### src/rtl/matmul_pkg.sv
// Shared widths, counts and FSM encoding for the 2x2 matrix_multiply core
// and the sequencer that feeds and drains it.
package matmul_pkg;

    localparam int OPERAND_W  = 8;
    localparam int RESULT_W   = 17;
    localparam int N_OPERANDS = 8;
    localparam int N_RESULTS  = 4;
    localparam int TIMER_W    = 16;
    localparam int SEL_IN_W   = $clog2(N_OPERANDS);
    localparam int SEL_OUT_W  = $clog2(N_RESULTS);

    typedef enum logic [2:0] {
        LOAD   = 3'd0,
        SETTLE = 3'd1,
        EXEC   = 3'd2,
        WAIT   = 3'd3,
        READ   = 3'd4,
        OUT    = 3'd5
    } state_e;

    // The timer reports zero on the last cycle of a delay, so it is loaded with N-1.
    function automatic logic [TIMER_W-1:0] delay_load(input int unsigned cycles);
        return (cycles == 0) ? '0 : TIMER_W'(cycles - 1);
    endfunction

endpackage

### src/rtl/matmul_delay_timer.sv
// Loadable down-counter with a zero flag; times both the compute wait and
// the sel_out-to-result read delay.
module matmul_delay_timer
    import matmul_pkg::*;
(
    input  logic               clk_i,
    input  logic               reset_i,
    input  logic               clear_i,
    input  logic               load_i,
    input  logic [TIMER_W-1:0] load_val_i,
    output logic               zero_o
);

    logic [TIMER_W-1:0] cnt_q, cnt_d;

    // next count: clear, load, or decrement towards zero
    always_comb begin
        cnt_d = cnt_q;
        if (clear_i) begin
            cnt_d = '0;
        end else if (load_i) begin
            cnt_d = load_val_i;
        end else if (cnt_q != '0) begin
            cnt_d = cnt_q - TIMER_W'(1);
        end else begin
            cnt_d = cnt_q;
        end
    end

    // count register
    always_ff @(posedge clk_i or posedge reset_i) begin
        if (reset_i) begin
            cnt_q <= '0;
        end else begin
            cnt_q <= cnt_d;
        end
    end

    assign zero_o = (cnt_q == '0);

endmodule

### src/rtl/matmul_sequencer.sv
// Streams 8 operand bytes into the matrix_multiply core, fires execute, waits
// out the compute latency and drains the 4 results over a valid/ready port.
module matmul_sequencer
    import matmul_pkg::*;
#(
    parameter int unsigned COMPUTE_LAT = 2,
    parameter int unsigned READ_LAT    = 1
) (
    input  logic                 clk,
    input  logic                 reset,
    input  logic                 clear,
    input  logic                 in_valid,
    output logic                 in_ready,
    input  logic [OPERAND_W-1:0] in_data,
    output logic [OPERAND_W-1:0] mm_input_val,
    output logic [SEL_IN_W-1:0]  mm_sel_in,
    output logic                 mm_execute,
    output logic [SEL_OUT_W-1:0] mm_sel_out,
    input  logic [RESULT_W-1:0]  mm_result,
    output logic                 out_valid,
    input  logic                 out_ready,
    output logic [RESULT_W-1:0]  out_data,
    output logic [SEL_OUT_W-1:0] out_index,
    output logic                 busy,
    output logic                 done
);

    localparam logic [TIMER_W-1:0]   WAIT_LOAD    = delay_load(COMPUTE_LAT);
    localparam logic [TIMER_W-1:0]   READ_LOAD    = delay_load(READ_LAT);
    localparam logic [SEL_IN_W-1:0]  LAST_OPERAND = SEL_IN_W'(N_OPERANDS - 1);
    localparam logic [SEL_OUT_W-1:0] LAST_RESULT  = SEL_OUT_W'(N_RESULTS - 1);

    state_e               state_q, state_d;
    logic [SEL_IN_W-1:0]  count_q, count_d;
    logic [SEL_OUT_W-1:0] k_q, k_d;
    logic [OPERAND_W-1:0] input_val_q, input_val_d;
    logic [SEL_IN_W-1:0]  sel_in_q, sel_in_d;
    logic                 execute_q, execute_d;
    logic [SEL_OUT_W-1:0] sel_out_q, sel_out_d;
    logic                 out_valid_q, out_valid_d;
    logic [RESULT_W-1:0]  out_data_q, out_data_d;
    logic [SEL_OUT_W-1:0] out_index_q, out_index_d;
    logic                 done_q, done_d;
    logic                 accept_s, handshake_s, timer_zero_s, timer_load_s;
    logic [TIMER_W-1:0]   timer_val_s;

    // The done cycle is held off so a new set can never start alongside done.
    assign in_ready    = (state_q == LOAD) && !clear && !done_q;
    assign accept_s    = in_valid && in_ready;
    assign handshake_s = out_valid_q && out_ready;
    assign busy        = !((state_q == LOAD) && (count_q == '0));

    assign timer_load_s = ((state_d == WAIT) && (state_q != WAIT)) ||
                          ((state_d == READ) && (state_q != READ));
    assign timer_val_s  = (state_d == WAIT) ? WAIT_LOAD : READ_LOAD;

    matmul_delay_timer u_timer (
        .clk_i      (clk),
        .reset_i    (reset),
        .clear_i    (clear),
        .load_i     (timer_load_s),
        .load_val_i (timer_val_s),
        .zero_o     (timer_zero_s)
    );

    // state register
    always_ff @(posedge clk or posedge reset) begin
        if (reset) begin
            state_q <= LOAD;
        end else begin
            state_q <= state_d;
        end
    end

    // next-state logic
    always_comb begin
        state_d = state_q;
        if (clear) begin
            state_d = LOAD;
        end else begin
            case (state_q)
                LOAD: begin
                    if (accept_s && (count_q == LAST_OPERAND)) begin
                        state_d = SETTLE;
                    end else begin
                        state_d = LOAD;
                    end
                end
                SETTLE: state_d = EXEC;
                EXEC:   state_d = (COMPUTE_LAT == 0) ? READ : WAIT;
                WAIT: begin
                    if (timer_zero_s) begin
                        state_d = READ;
                    end else begin
                        state_d = WAIT;
                    end
                end
                READ: begin
                    if (timer_zero_s) begin
                        state_d = OUT;
                    end else begin
                        state_d = READ;
                    end
                end
                OUT: begin
                    if (handshake_s) begin
                        state_d = (k_q == LAST_RESULT) ? LOAD : READ;
                    end else begin
                        state_d = OUT;
                    end
                end
                default: state_d = LOAD;
            endcase
        end
    end

    // output and datapath next values; core-facing selects hold across clear
    always_comb begin
        count_d     = count_q;
        k_d         = k_q;
        input_val_d = input_val_q;
        sel_in_d    = sel_in_q;
        sel_out_d   = sel_out_q;
        execute_d   = (state_d == EXEC);
        out_valid_d = out_valid_q;
        out_data_d  = out_data_q;
        out_index_d = out_index_q;
        done_d      = 1'b0;
        if (clear) begin
            count_d     = '0;
            out_valid_d = 1'b0;
        end else begin
            case (state_q)
                LOAD: begin
                    if (accept_s) begin
                        input_val_d = in_data;
                        sel_in_d    = count_q;
                        count_d     = count_q + SEL_IN_W'(1);
                    end else begin
                        count_d = count_q;
                    end
                end
                EXEC, WAIT: begin
                    if (state_d == READ) begin
                        k_d       = '0;
                        sel_out_d = '0;
                    end else begin
                        k_d = k_q;
                    end
                end
                READ: begin
                    if (timer_zero_s) begin
                        out_data_d  = mm_result;
                        out_index_d = k_q;
                        out_valid_d = 1'b1;
                    end else begin
                        out_valid_d = out_valid_q;
                    end
                end
                OUT: begin
                    if (handshake_s) begin
                        out_valid_d = 1'b0;
                        if (k_q == LAST_RESULT) begin
                            done_d  = 1'b1;
                            count_d = '0;
                        end else begin
                            k_d       = k_q + SEL_OUT_W'(1);
                            sel_out_d = k_q + SEL_OUT_W'(1);
                        end
                    end else begin
                        out_valid_d = out_valid_q;
                    end
                end
                default: count_d = count_q;
            endcase
        end
    end

    // datapath and registered outputs
    always_ff @(posedge clk or posedge reset) begin
        if (reset) begin
            count_q     <= '0;
            k_q         <= '0;
            input_val_q <= '0;
            sel_in_q    <= '0;
            execute_q   <= 1'b0;
            sel_out_q   <= '0;
            out_valid_q <= 1'b0;
            out_data_q  <= '0;
            out_index_q <= '0;
            done_q      <= 1'b0;
        end else begin
            count_q     <= count_d;
            k_q         <= k_d;
            input_val_q <= input_val_d;
            sel_in_q    <= sel_in_d;
            execute_q   <= execute_d;
            sel_out_q   <= sel_out_d;
            out_valid_q <= out_valid_d;
            out_data_q  <= out_data_d;
            out_index_q <= out_index_d;
            done_q      <= done_d;
        end
    end

    assign mm_input_val = input_val_q;
    assign mm_sel_in    = sel_in_q;
    assign mm_execute   = execute_q;
    assign mm_sel_out   = sel_out_q;
    assign out_valid    = out_valid_q;
    assign out_data     = out_data_q;
    assign out_index    = out_index_q;
    assign done         = done_q;

endmodule

### config.mk
export PLATFORM = ihp-sg13g2
export DESIGN_NAME = matmul_sequencer
export DESIGN_NICKNAME = d
export VERILOG_FILES = /design/src/rtl/matmul_pkg.sv /design/src/rtl/matmul_delay_timer.sv /design/src/rtl/matmul_sequencer.sv
export SDC_FILE = /design/constraint.sdc
export NUM_CORES = 1
export LEC_CHECK = 0
export BUFFER_PORTS_ARGS = -buffer_cell sg13g2_buf_2
export CAP_MARGIN = 20
export CORE_ASPECT_RATIO = 1.75
export CORE_UTILIZATION = 53
export DETAILED_ROUTE_END_ITERATION = 8
export GPL_TIMING_DRIVEN = 1
export HOLD_SLACK_MARGIN = 0.03
export PLACE_DENSITY = 0.81
export SYNTH_ARGS = -nofsm -noshare
export SYNTH_HDL_FRONTEND = slang
export SYNTH_SLANG_ARGS = --single-unit
### constraint.sdc
create_clock -name clk -period 1.8 [get_ports clk]
set_input_delay 0.18 -clock clk [delete_from_list [all_inputs] [get_ports clk]]
set_output_delay 0.18 -clock clk [all_outputs]
set_load 0.02 [all_outputs]
==> run_results.csv <==
group,metric,value,unit
logic_synthesis,synthTopCellsByArea,"dfrbpq_1, mux2_1, a21oi_1",
floorplanning,die_width,106,um
timing,setup_viol,0,
timing,rsz0062_at_grt,"false",
final_layout,num_antenna_cells,0,
floorplanning,row_count,32,
floorplanning,nWellTaps,0,
floorplanning,core_area,8530,um2
final_layout,layout_commonest_cell,"buf_2",
critical_path,cp-start-kind,"register",
global_routing,track_usage,7.69,%
pwr,power_density,578,nW/um2
floorplanning,die_h,160,um
clocking,cts_buffer_depth,2,
critical_path,slowest_stage,"nand4_1",
final_layout,drive_above_1_share,24.8,%
outcome,status,"finished, violations left",
logic_synthesis,yosysSeqAreaShare,59.4,%
run,maxCapViolations,0,
critical_path,path_buf_inv,1,
logic_synthesis,yosys_register_bits,57,
critical_path,worst-endpoint-required,2.01,ns
logic_synthesis,syn_avg_cell_area,20.5,um2
critical_path,critPathCaptureType,"register",
timing,slew_viol_final,0,
routing,viasPerCell,6.30,
pwr,total_power,0.00353,W
placed_design,place.gp.congestion,0.449,
timing,worst_slew_margin_rel,85.9,%
logic_synthesis,synth_warnings,1,
logic_synthesis,syn-num-nets,259,
logic_synthesis,yosys.area.top_type,"dfrbpq_1",
clocking,cts_sinks,57,
clocking,cts_root_buf,"buf_4",
routing,avgRoutedWirePerCell,28.0,um
placed_design,post-dp-hpwl,7020,um
critical_path,crit_family,"simple AND/OR/NAND/NOR gates",
timing,hold-worst-slack,0.0568,ns
clocking,cts_tree,"built",
clocking,numCtsBuffers,17,
placed_design,placed_cells,307,
logic_synthesis,synth_ff_type,"dfrbpq_1",
critical_path,crit_fanout,6,
routing,drc,0,
global_routing,grt-ovfl-total,0,
clocking,ctsHtreeMaxLevel,4,
global_routing,grt_pass1_vias,2009,
timing,finalCritPeriodShare,88.7,%
global_routing,antenna_found_initial,0,
pwr,vdd_ir_drop_max,6800,uV
logic_synthesis,yosysUniqueCellTypes,28,
final_layout,fin_cells,351,
routing,via_count,2210,
routing,drt_iter0_markers,139,
global_routing,grt_pass1_wl,13700,um
timing,finClkSkew,0.00551,ns
logic_synthesis,syn_inst,229,
min_path,hold_class,"input pin to register",
floorplanning,pin_count,67,
final_layout,final_cell_mix,"buf_2, dfrbpq_1, mux2_1, buf_1, dlygate4sd3_1",
clocking,postCtsSetupBuffers,0,
final_layout,fin_nets,376,
timing,min_period,1.60,ns
logic_synthesis,syn_area,4700,um2
global_routing,grt_max_degree,17,
logic_synthesis,yosys.area.top_type_share,59.4,%
floorplanning,dieArea,16900,um2
routing,drt_pass1_iterations,4,
timing,tightest_slew,0.353,ns
routing,wl,9830,um
critical_path,critical_path_class,"register to register",
placed_design,port_buffers,66,
timing,hold_viol,0,
timing,fmax,0.626,GHz
pwr,leakage,201,nW
clocking,clk_latency,0.33,ns
critical_path,path_cells,"or4_1 > or2_1 > nor2_2 > nand4_1 > buf_1 > mux2_1",
floorplanning,initial_core_util,55.1,%
final_layout,area_growth,30.0,%
critical_path,crit_arrival,1.80,ns
critical_path,slowest_delay,0.33,ns
timing,tns,0,ns
outcome,violations,"fanout limit",
timing,drv_fanout,1,
routing,ant_nets,0,
clocking,path_clk_slew,0.03,ns
## metal layers
metal / track usage [%] / up-vias / routed length [um]
Metal1: - / 1096 / -
Metal2: 22.7 / 999 / 5930
Metal3: 9.08 / 113 / 3250
Metal4: 0.328 / 2 / 644
Metal5: 0 / - / 4
## timing repair
action | in CTS | in global routing
endpoints found under the hold margin | 1 | 19
hold buffers | 1 | 19
gates resized for setup | 0 | 0
## stage by stage
stage | area, um2 | setup WS [ns] | utilization, %
after global placement | 5360 | 0.310 | 62.8
after detailed placement | 5360 | 0.230 | 62.8
after floorplan | 4700 | 0.413 | -
after global routing | 6110 | 0.0787 | 71.6
after CTS | 5800 | 0.219 | 68.0
final | 6110 | 0.203 | 71.6
## sequential cells by signal, summed over array words and instances (netlist names)
signal         cells
done               1
out_valid          1
mm_sel_out         2
u_timer.cnt_q     16
mm_sel_in          3
out_index          2
out_data          17
mm_input_val       8
mm_execute         1
state_q            3
count_q            3
## worst paths after layout
check | start | end | slack [ns] | cells after the start
max | u_timer.cnt_q[0] | out_data[6] | 0.20 | 6
min | mm_result[8] | out_data[8] | 0.06 | 2
max reg2reg | u_timer.cnt_q[0] | out_data[6] | 0.20 | 6
min reg2reg | mm_sel_in[1] | mm_sel_in[1] | 0.30 | 2
max in group asynchronous | reset | out_index[1] | 1.10 | 4
min in group asynchronous | reset | out_valid | 0.13 | 2
## cells in the mapped netlist, types with 2 or more instances
cell,instances
and4_1,2
nor2b_1,4
buf_1,6
dfrbpq_1,57
or2_1,6
and2_1,3
nand3_1,5
o21ai_1,10
nand2b_1,3
nor4_2,2
a21oi_1,18
inv_1,8
nand4_1,6
nand3b_1,4
mux2_1,30
nand2_1,15
or4_1,2
buf_4,2
nor2_1,16
or3_1,6
a21o_1,4
xor2_1,4
nor4_1,6
nor3_1,6
## where the power goes
group	total [W]	switching [W]	internal, W
clock	0.00106	0.000376	0.000679
sequential	0.00194	0.0000639	0.00188
combinational	0.000537	0.000292	0.000245
total	0.00353	0.000732	0.00280
## layout make-up
cell class	count	area [um2]
sequential	57	2790
fill	364	2420
multi-input combinational	154	1760
timing repair buffer	108	1090
clock buffer	17	392
inverter	8	43.5
clock inverter	7	38.1
## cells by family after synthesis
family	Yosys count	share of synthesized area, %
simple gates	88	18.1
xor+xnor	4	1.24
compound gates	32	6.48
mux	30	11.6
buf+inv	18	3.16
flops	57	59.4
(Power assumes the default switching activity.)
